[src/rtl/wave_mem_loader_pkg.sv]
// rtl/wave_mem_loader_pkg.sv - shared types and constants for the waveform memory loader
package wave_mem_loader_pkg;

  localparam int WAVE_ADDR_W = 5;
  localparam int WAVE_DATA_W = 4;
  localparam logic [2:0] OPCODE_DEFAULT = 3'b101;

  typedef enum logic [2:0] {
    WAIT_IDLE,
    IDLE,
    CMD,
    DATA,
    WR_HI,
    WR_LO,
    DISCARD
  } state_e;

endpackage

[src/rtl/wave_mem_loader_sync_edge.sv]
// rtl/wave_mem_loader_sync_edge.sv - multi-flop synchroniser with rise/fall detection
module sync_edge #(
  parameter int   SYNC_STAGES = 2,
  parameter logic RESET_VAL   = 1'b0
) (
  input  logic clk_i,
  input  logic rst_ni,
  input  logic d_i,
  output logic q_o,
  output logic rise_o,
  output logic fall_o
);

  logic [SYNC_STAGES-1:0] sync_q;
  logic                   prev_q;

  // Shift the async input through the synchroniser chain and keep a delayed copy for edges
  always_ff @(posedge clk_i or negedge rst_ni) begin
    if (!rst_ni) begin
      sync_q <= {SYNC_STAGES{RESET_VAL}};
      prev_q <= RESET_VAL;
    end else begin
      sync_q <= {sync_q[SYNC_STAGES-2:0], d_i};
      prev_q <= sync_q[SYNC_STAGES-1];
    end
  end

  assign q_o    = sync_q[SYNC_STAGES-1];
  assign rise_o = q_o & ~prev_q;
  assign fall_o = ~q_o & prev_q;

endmodule

[src/rtl/wave_mem_loader.sv]
// rtl/wave_mem_loader.sv - SPI byte stream to nibble writes into the user waveform memory
module wave_mem_loader
  import wave_mem_loader_pkg::*;
#(
  parameter logic [2:0] OPCODE      = OPCODE_DEFAULT,
  parameter int         SYNC_STAGES = 2
) (
  input  logic                   clk_in,
  input  logic                   reset_n_in,
  input  logic                   spi_cs_n_in,
  input  logic                   spi_sclk_in,
  input  logic                   spi_mosi_in,
  output logic [WAVE_ADDR_W-1:0] mem_write_addr_out,
  output logic [WAVE_DATA_W-1:0] mem_write_data_out,
  output logic                   mem_write_en_out,
  output logic                   busy_out,
  output logic                   frame_done_out,
  output logic                   cmd_err_out
);

  // Cycles after reset release before the cs_n synchroniser shows the real pin level
  localparam logic [1:0] SETTLE = 2'(SYNC_STAGES);

  logic cs_s, cs_rise, cs_fall;
  logic sclk_s, sclk_rise, sclk_fall;
  logic mosi_s, mosi_rise, mosi_fall;
  logic unused_edges;

  sync_edge #(.SYNC_STAGES(SYNC_STAGES), .RESET_VAL(1'b1)) u_sync_cs (
    .clk_i(clk_in), .rst_ni(reset_n_in), .d_i(spi_cs_n_in),
    .q_o(cs_s), .rise_o(cs_rise), .fall_o(cs_fall));

  sync_edge #(.SYNC_STAGES(SYNC_STAGES), .RESET_VAL(1'b0)) u_sync_sclk (
    .clk_i(clk_in), .rst_ni(reset_n_in), .d_i(spi_sclk_in),
    .q_o(sclk_s), .rise_o(sclk_rise), .fall_o(sclk_fall));

  sync_edge #(.SYNC_STAGES(SYNC_STAGES), .RESET_VAL(1'b0)) u_sync_mosi (
    .clk_i(clk_in), .rst_ni(reset_n_in), .d_i(spi_mosi_in),
    .q_o(mosi_s), .rise_o(mosi_rise), .fall_o(mosi_fall));

  assign unused_edges = ^{sclk_s, sclk_fall, mosi_rise, mosi_fall};

  state_e                 state_q, state_d;
  logic [3:0]             bit_cnt_q, bit_cnt_d;
  logic [7:0]             shreg_q, shreg_d;
  logic [7:0]             byte_q, byte_d;
  logic [WAVE_ADDR_W-1:0] addr_q, addr_d;
  logic                   stop_q, stop_d;
  logic [1:0]             settle_q, settle_d;
  logic                   en_q, en_d;
  logic [WAVE_ADDR_W-1:0] wr_addr_q, wr_addr_d;
  logic [WAVE_DATA_W-1:0] wr_data_q, wr_data_d;
  logic                   done_q, done_d;
  logic                   err_q, err_d;
  logic                   busy_q, busy_d;
  logic [7:0]             shift_byte;

  assign shift_byte = {shreg_q[6:0], mosi_s};

  // State, datapath and registered outputs
  always_ff @(posedge clk_in or negedge reset_n_in) begin
    if (!reset_n_in) begin
      state_q   <= WAIT_IDLE;
      bit_cnt_q <= '0;
      shreg_q   <= '0;
      byte_q    <= '0;
      addr_q    <= '0;
      stop_q    <= 1'b0;
      settle_q  <= '0;
      en_q      <= 1'b0;
      wr_addr_q <= '0;
      wr_data_q <= '0;
      done_q    <= 1'b0;
      err_q     <= 1'b0;
      busy_q    <= 1'b0;
    end else begin
      state_q   <= state_d;
      bit_cnt_q <= bit_cnt_d;
      shreg_q   <= shreg_d;
      byte_q    <= byte_d;
      addr_q    <= addr_d;
      stop_q    <= stop_d;
      settle_q  <= settle_d;
      en_q      <= en_d;
      wr_addr_q <= wr_addr_d;
      wr_data_q <= wr_data_d;
      done_q    <= done_d;
      err_q     <= err_d;
      busy_q    <= busy_d;
    end
  end

  // Next-state and datapath updates; a cs_rise during a write pair is remembered in stop_q
  always_comb begin
    state_d   = state_q;
    bit_cnt_d = bit_cnt_q;
    shreg_d   = shreg_q;
    byte_d    = byte_q;
    addr_d    = addr_q;
    stop_d    = stop_q;
    settle_d  = (settle_q == SETTLE) ? settle_q : settle_q + 2'd1;
    case (state_q)
      WAIT_IDLE: if (settle_q == SETTLE && cs_s) state_d = IDLE;
      IDLE: begin
        if (cs_fall) begin
          bit_cnt_d = '0;
          stop_d    = 1'b0;
          state_d   = CMD;
        end
      end
      CMD: begin
        if (cs_rise) begin
          state_d = IDLE;
        end else if (sclk_rise) begin
          shreg_d   = shift_byte;
          bit_cnt_d = bit_cnt_q + 4'd1;
          if (bit_cnt_q == 4'd7) begin
            bit_cnt_d = '0;
            if (shift_byte[7:5] == OPCODE) begin
              addr_d  = shift_byte[4:0];
              state_d = DATA;
            end else begin
              state_d = DISCARD;
            end
          end
        end
      end
      DATA: begin
        if (cs_rise || stop_q) begin
          stop_d  = 1'b0;
          state_d = IDLE;
        end else if (sclk_rise) begin
          shreg_d   = shift_byte;
          bit_cnt_d = bit_cnt_q + 4'd1;
          if (bit_cnt_q == 4'd7) begin
            byte_d  = shift_byte;
            state_d = WR_HI;
          end
        end
      end
      WR_HI: begin
        addr_d  = addr_q + 5'd1;
        if (cs_rise) stop_d = 1'b1;
        state_d = WR_LO;
      end
      WR_LO: begin
        addr_d    = addr_q + 5'd1;
        bit_cnt_d = '0;
        if (cs_rise) stop_d = 1'b1;
        state_d   = DATA;
      end
      DISCARD: if (cs_rise) state_d = IDLE;
      default: state_d = WAIT_IDLE;
    endcase
  end

  // Output decode: write strobes, frame/err pulses and busy, all registered next cycle
  always_comb begin
    en_d      = 1'b0;
    done_d    = 1'b0;
    err_d     = 1'b0;
    wr_addr_d = wr_addr_q;
    wr_data_d = wr_data_q;
    busy_d    = !(state_d inside {WAIT_IDLE, IDLE});
    case (state_q)
      CMD: begin
        if (!cs_rise && sclk_rise && bit_cnt_q == 4'd7 && shift_byte[7:5] != OPCODE)
          err_d = 1'b1;
      end
      DATA: if (cs_rise || stop_q) done_d = 1'b1;
      WR_HI: begin
        en_d      = 1'b1;
        wr_addr_d = addr_q;
        wr_data_d = byte_q[7:4];
      end
      WR_LO: begin
        en_d      = 1'b1;
        wr_addr_d = addr_q;
        wr_data_d = byte_q[3:0];
      end
      default: ;
    endcase
  end

  assign mem_write_addr_out = wr_addr_q;
  assign mem_write_data_out = wr_data_q;
  assign mem_write_en_out   = en_q;
  assign busy_out           = busy_q;
  assign frame_done_out     = done_q;
  assign cmd_err_out        = err_q;

endmodule

[config.mk]
export PLATFORM = asap7
export DESIGN_NAME = wave_mem_loader
export DESIGN_NICKNAME = d
export VERILOG_FILES = /design/src/rtl/wave_mem_loader_pkg.sv /design/src/rtl/wave_mem_loader_sync_edge.sv /design/src/rtl/wave_mem_loader.sv
export SDC_FILE = /design/constraint.sdc
export NUM_CORES = 1
export LEC_CHECK = 0
export ABC_CLOCK_PERIOD_IN_PS = 220
export BUFFER_PORTS_ARGS = -buffer_cell BUFx2_ASAP7_75t_R
export CAP_MARGIN = 20
export CELL_PAD_IN_SITES_DETAIL_PLACEMENT = 0
export CELL_PAD_IN_SITES_GLOBAL_PLACEMENT = 1
export CORE_MARGIN = 0.5
export CORE_UTILIZATION = 40
export CORNER = BC
export DETAILED_ROUTE_END_ITERATION = 8
export HOLD_SLACK_MARGIN = 3.0
export PLACE_DENSITY = 0.81
export SYNTH_ARGS = -nofsm -noshare
export SYNTH_HDL_FRONTEND = slang
export SYNTH_SLANG_ARGS = --single-unit
[constraint.sdc]
# times in ps, capacitances in fF
create_clock -name clk_in -period 220 [get_ports clk_in]
set_clock_uncertainty 15 [all_clocks]
set_input_delay 22 -clock clk_in [delete_from_list [all_inputs] [get_ports clk_in]]
set_output_delay 22 -clock clk_in [all_outputs]
set_load 1 [all_outputs]
==> reports/metrics.yaml, run 1 <==
drt:
  route.detailed.wl_per_inst_um: 1.43
  detailroute.wirelength.m4_um: 42
  post-route-drc-count: 0
  detail_route.vias_per_cell: 5.87
  m3RoutedLength_um: 306
  wirelength_m2_um: 217
  drt_iter0_markers: 60
  detailroute.via_count: 2361
  detail_route.first_pass.iterations: 4
  drt.antenna.violating_nets: 0
  drt-total-wl_um: 576
yosys:
  synthesized_area_fraction_occupied_by_ao_oa_aoi_and_oai_cells_pct: 19.6
  post_synth_instance_area_um2: 35.1
  postSynth.topFlopCell: "DFFASRHQNx1_ASAP7_75t_R"
  post_synth_and_or_nand_nor_area_fraction_pct: 18.2
  yosysSeqAreaShare_pct: 55.0
  synth_adder_area_share_pct: 0
  yosys_warnings: 1
  yosys.area.top_type: "DFFASRHQNx1_ASAP7_75t_R"
  synth-seq-cells: 51
  synth_xor_xnor_area_share_pct: 0.456
  combinational_family_with_the_most_area_after_synthesis: "compound AO/OA/AOI/OAI gates"
  syn_inst_count: 233
  synth.top_cells.by_count: "DFFASRHQNx1_ASAP7_75t_R (51), INVx1_ASAP7_75t_R (40), OA21x2_ASAP7_75t_R (21)"
  synthDistinctLibCells: 30
  yosys-top-cells-area: "DFFASRHQNx1_ASAP7_75t_R (55%), OA21x2_ASAP7_75t_R (6.1%), INVx1_ASAP7_75t_R (5.0%), NAND2x1_ASAP7_75t_R (4.0%), OR3x1_ASAP7_75t_R (3.5%)"
  yosys.cell_count.top_type: "DFFASRHQNx1_ASAP7_75t_R"
  synth_top_cell_area_share_pct: 55.0
  average_cell_area_after_synthesis_um2: 0.151
  synth_async_sr_flop_share_pct: 100
outcome:
  run_status: "complete, no violations"
flow_run:
  timing.max_cap.violations: 0
clocking:
  htree_num_levels: 2
  cts.root.buffer_cell: "BUFx2_ASAP7_75t_R"
  cts_tree: "built"
  cts-buffers-inserted: 5
  clkSinkCount: 51
  clkTransAtPathRegs_ps: 32
  cts_setup_buffers: 0
  insertion_delay_ps: 42
  max-clock-path-buffers: 2
die:
  ios: 18
  initial_utilization_pct: 41.2
  dieWidth_um: 10.4
  num_rows: 34
  chipHeight_um: 10.4
  floorplan.die_area_um2: 108
  coreArea_um2: 85.3
finish:
  nFillCells: 466
  area_growth_syn_to_layout_pct: 24.0
  final_cell_area_um2: 43.6
  ratio_of_cells_with_drive_above_1_in_the_final_layout_pct: 32.6
  final_net_count: 338
  antenna_cells_inserted: 0
power:
  cell_internal_pwr_uw: 543
  power.switching_uw: 317
  logic_gate_share_of_total_power_pct: 36.6
  sw_frac_of_total_pct: 36.9
  share_clk_of_total_power_pct: 22.8
  power.density_nw_per_um2: 19700
  cellLeakagePower_uw: 0.0208
  irDropWorstVdd_mv: 5.70
  share_seq_of_total_power_pct: 40.6
critical_path:
  crit_arrival_ps: 224
  slowest_stage: "DFFASRHQNx1_ASAP7_75t_R"
  setup.worst_path.class: "flip-flop to flip-flop"
  crit_path_end_kind: "flip-flop"
  cp_num_buf_inv: 0
  cp_num_cells: 5
  worst_r2r_path_depth: 5
  kind_of_launch_point_of_the_worst_setup_path: "flip-flop"
  worst_path_largest_cell_delay_ps: 47
  cpLargestDelayFamily: "simple AND/OR/NAND/NOR gates"
  timing.critical_path.cells: "OR3x1 > OR4x1 > OR4x2 > NAND2x2 > AO32x2"
  cp.required_ps: 234
  worst-path-max-fanout: 7
timing:
  final_hold_viol_count: 0
  achievable-frequency_mhz: 4740
  timing.final.max_slew_violations: 0
  totalNegativeSetupSlack_ps: 0
  setup-violations-final: 0
  max_slew_margin_pct: 83.1
  final.min_clock_period_ps: 211
  rsz0062_at_grt: "false"
  tightestPinTransition_ps: 54.2
  layout_worst_path_cycle_share_pct: 95.9
placed_design:
  place.port_buffers: 17
  placement.cell_area_um2: 41.6
  dpl.hpwl_um: 436
  finalWeightedCongestion: 0.571
hold_path:
  hp-class: "primary input to flip-flop"
  hold_depth: 5
global_routing:
  grt.overflow.total: 0
  wire_length_of_the_first_global_routing_pass_um: 992
  pin_count_of_the_biggest_net_entering_global_routing: 37
  first_global_vias: 2238
  gr-usage-all-layers_pct: 7.06
==> registers in the layout, summed over array words and instances, names as in the netlist, 2 cells and up <==
signal / cells
byte_q: 8
shreg_q: 7
addr_q: 5
mem_write_addr_out: 5
bit_cnt_q: 4
mem_write_data_out: 4
state_q: 3
settle_q: 2
u_sync_cs.sync_q: 2
u_sync_mosi.sync_q: 2
u_sync_sclk.sync_q: 2
==> layout make-up <==
type,instances,area (um^2),area share [%]
clock buffers,7,0.773,1.77
clock inverters,1,0.0729,0.167
inverters,42,1.87,4.28
multi-input cells,133,13.4,30.9
flip-flops and latches,51,19.3,44.4
well taps,68,1.98,4.55
tie cells,51,2.23,5.12
repair buffers,49,3.86,8.87
==> power by group through the flow <==
| stage | sequential (uW) | combinational (uW) | clock (uW) |
|---|---|---|---|
| floorplan | 367 | 220 | 0 |
| global placement | 357 | 304 | 0 |
| detailed placement | 358 | 307 | 0 |
| CTS | 350 | 313 | 200 |
| global route | 353 | 329 | 207 |
| finish | 349 | 315 | 196 |
==> stage by stage <==
stage / setup slack (ps) / util [%] / cells / hold slack, ps / total power (uW)
floorplan: 1.68 / - / 283 / -18.8 / 588
CTS: 10.3 / 51.1 / 402 / 6.66 / 863
global route: 4.28 / 51.1 / 402 / 6.10 / 889
detailed placement: 17.2 / 48.7 / 378 / 8.13 / 665
global placement: 19.0 / 48.7 / 378 / 8.09 / 661
finish: 9.07 / 51.1 / 402 / 8.43 / 860
==> cell families (layout without fill, tap and decap cells) <==
kind of cell	count (synthesis)	count (layout)
simple gates	70	70
compound gates	62	62
flops	51	51
buf+inv	48	99
other cells	1	51
xor+xnor	1	1
==> per-layer routing <==
| metal | track usage (%) | vias to the layer above | part of all wire, % |
|---|---|---|---|
| M4 | 1.71 | 16 | 7.3 |
| M3 | 15.3 | 112 | 53 |
| M7 | 0 | - | 0 |
| M5 | 1.51 | 0 | 1.7 |
| M2 | 15.7 | 1305 | 38 |
| M6 | 0 | 0 | 0 |
| M1 | - | 928 | - |
==> path summary, 6_finish.rpt <==
check | startpoint | endpoint | slack (ps)
max | bit_cnt_q[0]$_DFFE_PN0P_ | addr_q[2]$_DFFE_PN0P_ | 9
min | spi_cs_n_in | u_sync_cs.sync_q[0]$_DFF_PN1_ | 8
max reg2reg | bit_cnt_q[0]$_DFFE_PN0P_ | addr_q[2]$_DFFE_PN0P_ | 9
min reg2reg | u_sync_sclk.sync_q[0]$_DFF_PN0_ | u_sync_sclk.sync_q[1]$_DFF_PN0_ | 14
max in group asynchronous | reset_n_in | u_sync_cs.prev_q$_DFF_PN1_ | 143
min in group asynchronous | reset_n_in | u_sync_mosi.sync_q[1]$_DFF_PN0_ | 9
==> tightest hold or removal path, delay by kind of cell <==
family,cells,cell delay (ps)
buf+inv,5,58
==> placed cells by master (no fill, tap or decap), drive strengths merged <==
cell	n
AO21	12
AND2	13
AO221	4
BUF	56
AOI211	1
OA211	5
OR4	5
OR2	2
AOI21	9
AND4	1
AO32	6
OA21	21
AO22	2
XOR2	1
OR3	15
DFFASRHQN	51
NAND2	18
INV	43
AND3	8
TIEHI	51
AND5	1
AOI22	2
NOR2	7
==> repair_timing <==
item	in CTS	in global routing
resized for setup	0	0
hold endpoints to repair	42	0
hold buffers	16	0
(Power assumes the default switching activity.)
==> run 2: changes to the inputs <==
ABC_CLOCK_PERIOD_IN_PS = 260   (was 220)
CAP_MARGIN = 10   (was 20)
PLACE_DENSITY = 0.78   (was 0.81)
clock period = 260 ps   (was 220 ps; I/O delays follow)
==> run 2 against run 1 <==
Effect of this change:
- routed wire length shrank 2.8%
- non-clock buffer count shrank 11
- global-route usage shrank 0.28 points
- via count shrank 0.89%
- worst setup slack gained 14 ps
- fmax shrank 11%
- sequential share of layout area grew 1.3 points
- combinational power shrank 25%
- core utilization shrank 1.5 points
- highest routed layer unchanged
==> reports/metrics.yaml, run 2 (synthesis gave the netlist of run 1 again) <==
finish:
  final_net_count: 327  # -3.3%
  final_core_utilization_pct: 49.6  # -1.5 points
  area_growth_syn_to_layout_pct: 20.4
  largest_register_ff_count: 8  # unchanged
  ratio_of_cells_with_drive_above_1_in_the_final_layout_pct: 30.3  # -2.3 points
  top_flop_regs: "byte_q: 8 flops, shreg_q: 7 flops"
  antenna_cells_inserted: 0  # unchanged
  top_library_cells_by_usage_in_the_layout_fill_and_taps_aside: "DFFASRHQNx1_ASAP7_75t_R (51), TIEHIx1_ASAP7_75t_R (51), INVx1_ASAP7_75t_R (40)"
  top_register: "byte_q"
  nFillCells: 468  # +0.43%
drt:
  drt_iter0_markers: 81  # +35%
  post-route-drc-count: 0  # unchanged
  detailroute.via_count: 2340  # -0.89%
  drt-total-wl_um: 560  # -2.8%
  detail_route.first_pass.iterations: 2  # -2
  detail_route.vias_per_cell: 5.98  # +1.9%
  route.detailed.wl_per_inst_um: 1.43  # about the same
  drt.antenna.violating_nets: 0  # unchanged
timing:
  totalNegativeSetupSlack_ps: 0  # unchanged
  final.min_clock_period_ps: 237  # +26.3 ps
  max_slew_margin_pct: 77.0  # -6.1 points
  tightestPinTransition_ps: 73.8  # +19.5 ps
  timing.final.max_slew_violations: 0  # unchanged
  achievable-frequency_mhz: 4220  # -11%
  final_hold_viol_count: 0  # unchanged
  layout_worst_path_cycle_share_pct: 91.2  # -4.7 points
  rsz0062_at_grt: "false"
  setup-violations-final: 0  # unchanged
power:
  power.density_nw_per_um2: 15900  # -19%
  cellLeakagePower_uw: 0.0194  # -6.7%
  irDropWorstVdd_mv: 4.72  # -17%
die:
  floorplan.die_area_um2: 108  # unchanged
  ios: 18  # unchanged
  initial_utilization_pct: 41.2  # unchanged
  dieWidth_um: 10.4  # unchanged
  num_rows: 34  # unchanged
  chipHeight_um: 10.4  # unchanged
  coreArea_um2: 85.3  # unchanged
placed_design:
  finalWeightedCongestion: 0.579  # +1.5%
  place.port_buffers: 17  # unchanged
  dpl.hpwl_um: 418  # -4.0%
clocking:
  cts.repair.resized: 0  # unchanged
  cts.root.buffer_cell: "BUFx2_ASAP7_75t_R"
  cts_tree: "built"
  cts-buffers-inserted: 5  # unchanged
  clkTransAtPathRegs_ps: 34  # +2 ps
  max-clock-path-buffers: 2  # unchanged
  insertion_delay_ps: 43  # +2 ps
  clkSinkCount: 51  # unchanged
  htree_num_levels: 2  # unchanged
global_routing:
  grt.overflow.total: 0  # unchanged
  use_m3_pct: 14.2  # -1.1 points
  grt.m4_usage_pct: 1.71  # unchanged
  first_global_vias: 2063  # -7.8%
  grt_busiest_layer: "M2"
  wire_length_of_the_first_global_routing_pass_um: 946  # -4.6%
  pin_count_of_the_biggest_net_entering_global_routing: 33  # -11%
  gr-usage-all-layers_pct: 6.78  # -0.28 points
  global_route.usage.m2_pct: 15.6  # -0.12 points
critical_path:
  crit_arrival_ps: 252  # +27 ps
  timing.critical_path.cells: "OR3x1 > OR4x1 > OR4x2 > NAND2x2 > AO32x2"
  cpLargestDelayFamily: "simple AND/OR/NAND/NOR gates"
  cp.required_ps: 275  # +41 ps
  crit_path_end_kind: "flip-flop"
  worst-path-max-fanout: 7  # unchanged
  worst_r2r_path_depth: 5  # unchanged
  cp_num_buf_inv: 0  # unchanged
  slowest_stage: "DFFASRHQNx1_ASAP7_75t_R"
  cp_num_cells: 5  # unchanged
  worst_path_largest_cell_delay_ps: 63  # +15 ps
  kind_of_launch_point_of_the_worst_setup_path: "flip-flop"
  setup.worst_path.class: "flip-flop to flip-flop"
hold_path:
  hp-class: "primary input to asynchronous set/reset pin"
outcome:
  run_status: "complete, no violations"
flow_run:
  timing.max_cap.violations: 0  # unchanged
[run 2: final cells by class]
type	count	area, um^2	area share, %
Sequential cell	51	19.3	45.7
Multi-Input combinational cell	133	13.4	31.8
Timing Repair Buffer	38	2.86	6.75
Tie cell	51	2.23	5.27
Tap cell	68	1.98	4.69
Inverter	42	1.87	4.41
Clock buffer	5	0.365	0.861
Clock inverter	3	0.233	0.551
[run 2: path summary, 6_finish.rpt]
check                                           startpoint                               to  slack (ps)
min in group clk_in                            spi_mosi_in  u_sync_mosi.sync_q[0]$_DFF_PN0_          11
setup reg to reg                  bit_cnt_q[0]$_DFFE_PN0P_            addr_q[3]$_DFFE_PN0P_          23
hold reg to reg            u_sync_sclk.sync_q[0]$_DFF_PN0_  u_sync_sclk.sync_q[1]$_DFF_PN0_          15
max in group asynchronous                       reset_n_in    u_sync_cs.sync_q[0]$_DFF_PN1_         186
setup / recovery                  bit_cnt_q[0]$_DFFE_PN0P_            addr_q[3]$_DFFE_PN0P_          23
hold / removal                                  reset_n_in           shreg_q[4]$_DFFE_PN0P_           4
[run 2: worst reg2reg max path, stage by stage (launching register included)]
cell                     delay (ps)
DFFASRHQNx1_ASAP7_75t_R          63
OR3x1_ASAP7_75t_R                28
OR4x1_ASAP7_75t_R                36
OR4x2_ASAP7_75t_R                43
NAND2x2_ASAP7_75t_R              18
AO32x2_ASAP7_75t_R               23
[run 2: report_power, final]
part	switching, uW	internal [uW]
Combinational	128	107
Clock	99.7	33.8
Sequential	41.7	264
Total	269	405
[run 2: repair_timing]
action | 4_1_cts | 5_1_grt
hold endpoints to repair | 22 | 0
hold buffers | 15 | 0
setup buffers | 0 | 0
[run 2: metrics by stage]
step	area, um^2	power, uW	setup WS (ps)	hold WS, ps	std cells
6_report	42.3	674	22.8	4.12	391
5_1_grt	42.3	698	17.7	3.70	391
4_1_cts	42.3	678	24.0	4.19	391
3_5_place_dp	40.6	542	32.1	12.1	368
3_3_place_gp	40.6	540	34.4	12.1	368
2_1_floorplan	37.3	497	41.7	-14.8	283
[run 2: layer usage]
| metal | wire length, um | vias up | share of wire, % |
|---|---|---|---|
| M7 | 0 | - | 0 |
| M6 | 0 | 0 | 0 |
| M5 | 7 | 0 | 1.3 |
| M4 | 39 | 14 | 7.0 |
| M3 | 295 | 115 | 53 |
| M2 | 219 | 1305 | 39 |
| M1 | - | 906 | - |
==> run 3: changes to the inputs <==
MAX_ROUTING_LAYER = M5   (was unset)
SLEW_MARGIN = 25   (was unset)
==> run 3 against run 2 <==
Effect of this change:
- sequential power about the same
- sequential share of layout area decreased by 0.19 points
- register-to-register slack improved by 2 ps
- core utilization increased by 0.21 points
- total power increased by 3.4%
- via count decreased by 1.5%
- worst setup slack improved by 1.7 ps
- non-clock buffer count unchanged
- critical path type unchanged
==> reports/metrics.yaml, run 3 (synthesis gave the netlist of run 1 again) <==
timing:
  final_hold_viol_count: 0  # unchanged
  layout_worst_path_cycle_share_pct: 90.6  # -0.64 points
  max_slew_margin_pct: 77.0  # about the same
  timing.final.max_slew_violations: 0  # unchanged
  setup-violations-final: 0  # unchanged
  holdWs_ps: 4.23  # +0.104 ps
  rsz0062_at_grt: "false"
  final.min_clock_period_ps: 236  # -1.68 ps
  tightestPinTransition_ps: 73.6  # -0.169 ps
  achievable-frequency_mhz: 4250  # +0.71%
  totalNegativeSetupSlack_ps: 0  # unchanged
clocking:
  htree_num_levels: 2  # unchanged
  cts.repair.resized: 0  # unchanged
  cts-buffers-inserted: 5  # unchanged
  cts_tree: "built"
  insertion_delay_ps: 43  # about the same
  cts_setup_buffers: 0  # unchanged
  cts.root.buffer_cell: "BUFx2_ASAP7_75t_R"
  clkTransAtPathRegs_ps: 35  # about the same
  max-clock-path-buffers: 2  # unchanged
  clkSinkCount: 51  # unchanged
drt:
  route.detailed.wl_per_inst_um: 1.41  # -1.4%
  wirelength_m2_um: 213  # -2.7%
  drt.antenna.violating_nets: 0  # unchanged
  detail_route.first_pass.iterations: 4  # +2
  m3RoutedLength_um: 288  # -2.4%
  drt-total-wl_um: 552  # -1.4%
  post-route-drc-count: 0  # unchanged
  detailroute.wirelength.m4_um: 41  # +5.1%
  detailroute.via_count: 2304  # -1.5%
  detail_route.vias_per_cell: 5.89  # -1.5%
  drt_iter0_markers: 53  # -35%
finish:
  ratio_of_cells_with_drive_above_1_in_the_final_layout_pct: 30.3  # unchanged
  final_core_utilization_pct: 49.8  # +0.21 points
  top_register: "byte_q"
  antenna_cells_inserted: 0  # unchanged
  top_library_cells_by_usage_in_the_layout_fill_and_taps_aside: "DFFASRHQNx1_ASAP7_75t_R (51), TIEHIx1_ASAP7_75t_R (51), INVx1_ASAP7_75t_R (40)"
  area_growth_syn_to_layout_pct: 20.9
  top_flop_regs: "byte_q: 8 flops, shreg_q: 7 flops"
  largest_register_ff_count: 8  # unchanged
  final_net_count: 327  # unchanged
  final_cell_area_um2: 42.5  # +0.41%
  nFillCells: 463  # -1.1%
placed_design:
  place.port_buffers: 17  # unchanged
  dpl.hpwl_um: 418  # -0.14%
  placement.cell_area_um2: 40.6  # unchanged
  finalWeightedCongestion: 0.599  # +3.5%
global_routing:
  pin_count_of_the_biggest_net_entering_global_routing: 33  # unchanged
  grt.overflow.total: 0  # unchanged
  first_global_vias: 2080  # +0.82%
  gr-usage-all-layers_pct: 8.84  # +2.1 points
  wire_length_of_the_first_global_routing_pass_um: 955  # +0.95%
outcome:
  run_status: "complete, no violations"
power:
  irDropWorstVdd_mv: 4.59  # -2.8%
  power.density_nw_per_um2: 16400  # +3.0%
  cellLeakagePower_uw: 0.0196  # +1.0%
  report.power.total_uw: 697  # +3.4%
critical_path:
  kind_of_launch_point_of_the_worst_setup_path: "flip-flop"
  cp_num_buf_inv: 0  # unchanged
  crit_arrival_ps: 250  # about the same
  setup.worst_path.class: "flip-flop to flip-flop"
  r2r_start: "bit_cnt_q[0]$_DFFE_PN0P_"
  slowest_stage: "DFFASRHQNx1_ASAP7_75t_R"
  timing.critical_path.cells: "OR3x1 > OR4x1 > OR4x2 > NAND2x2 > AO32x2"
  crit_path_end_kind: "flip-flop"
  cp.required_ps: 275  # about the same
  cpLargestDelayFamily: "simple AND/OR/NAND/NOR gates"
  rrSetupSlack_ps: 24  # +2 ps
  worst_path_largest_cell_delay_ps: 62  # about the same
  worst_r2r_path_depth: 5  # unchanged
  worst-path-max-fanout: 7  # unchanged
  worst_r2r_endpoint: "addr_q[2]$_DFFE_PN0P_"
die:
  initial_utilization_pct: 41.2  # unchanged
  coreArea_um2: 85.3  # unchanged
  num_rows: 34  # unchanged
  floorplan.die_area_um2: 108  # unchanged
  dieWidth_um: 10.4  # unchanged
  chipHeight_um: 10.4  # unchanged
  ios: 18  # unchanged
flow_run:
  timing.max_cap.violations: 0  # unchanged
hold_path:
  hp-class: "primary input to asynchronous set/reset pin"
run 3: worst max path at each step:
stage                                   startpoint                     to  slack, ps  cells after the start
after floorplan           bit_cnt_q[0]$_DFFE_PN0P_  addr_q[2]$_DFFE_PN0P_         42                      5
after global placement    bit_cnt_q[0]$_DFFE_PN0P_  addr_q[3]$_DFFE_PN0P_         34                      5
after detailed placement  bit_cnt_q[0]$_DFFE_PN0P_  addr_q[2]$_DFFE_PN0P_         33                      5
after CTS                 bit_cnt_q[0]$_DFFE_PN0P_  addr_q[2]$_DFFE_PN0P_         26                      5
after global routing      bit_cnt_q[0]$_DFFE_PN0P_  addr_q[1]$_DFFE_PN0P_         18                      5
final                     bit_cnt_q[0]$_DFFE_PN0P_  addr_q[2]$_DFFE_PN0P_         24                      5
run 3: through the flow:
stage / std cells / setup WS (ps)
after global routing: 391 / 18.1
after floorplan: 283 / 41.7
after detailed placement: 368 / 33.4
after CTS: 391 / 26.2
after global placement: 368 / 34.3
final: 391 / 24.5
run 3: final cells by class:
cell class	instances	area, um^2	area share, %
Sequential cell	51	19.3	45.5
Multi-Input combinational cell	133	13.4	31.6
Timing Repair Buffer	38	2.86	6.73
Tie cell	51	2.23	5.25
Tap cell	68	1.98	4.67
Inverter	42	1.87	4.39
Clock buffer	6	0.598	1.41
Clock inverter	2	0.175	0.412
run 3: timing repair:
action                                  4_1_cts  5_1_grt
hold buffers                                 15        0
endpoints found under the setup margin        0        0
endpoints found under the hold margin        22        0
run 3: layer usage:
layer	global-route usage, %	part of all wire (%)	up-vias
M4	1.64	7.4	12
M6	-	0	0
M7	-	0	-
M5	1.55	1.4	0
M3	14.1	52	102
M1	-	-	906
M2	15.8	39	1284
run 3: worst min-delay path: stages:
cell	delay, ps
BUFx2_ASAP7_75t_R	10
BUFx2_ASAP7_75t_R	11
BUFx2_ASAP7_75t_R	13
BUFx2_ASAP7_75t_R	31
run 3: report_power, final:
| group | total [uW] | switching [uW] | internal [uW] | leakage (uW) |
|---|---|---|---|---|
| Sequential | 306 | 41.9 | 264 | 0.00549 |
| Clock | 157 | 98.8 | 58.2 | 0.000576 |
| Combinational | 234 | 127 | 107 | 0.0135 |
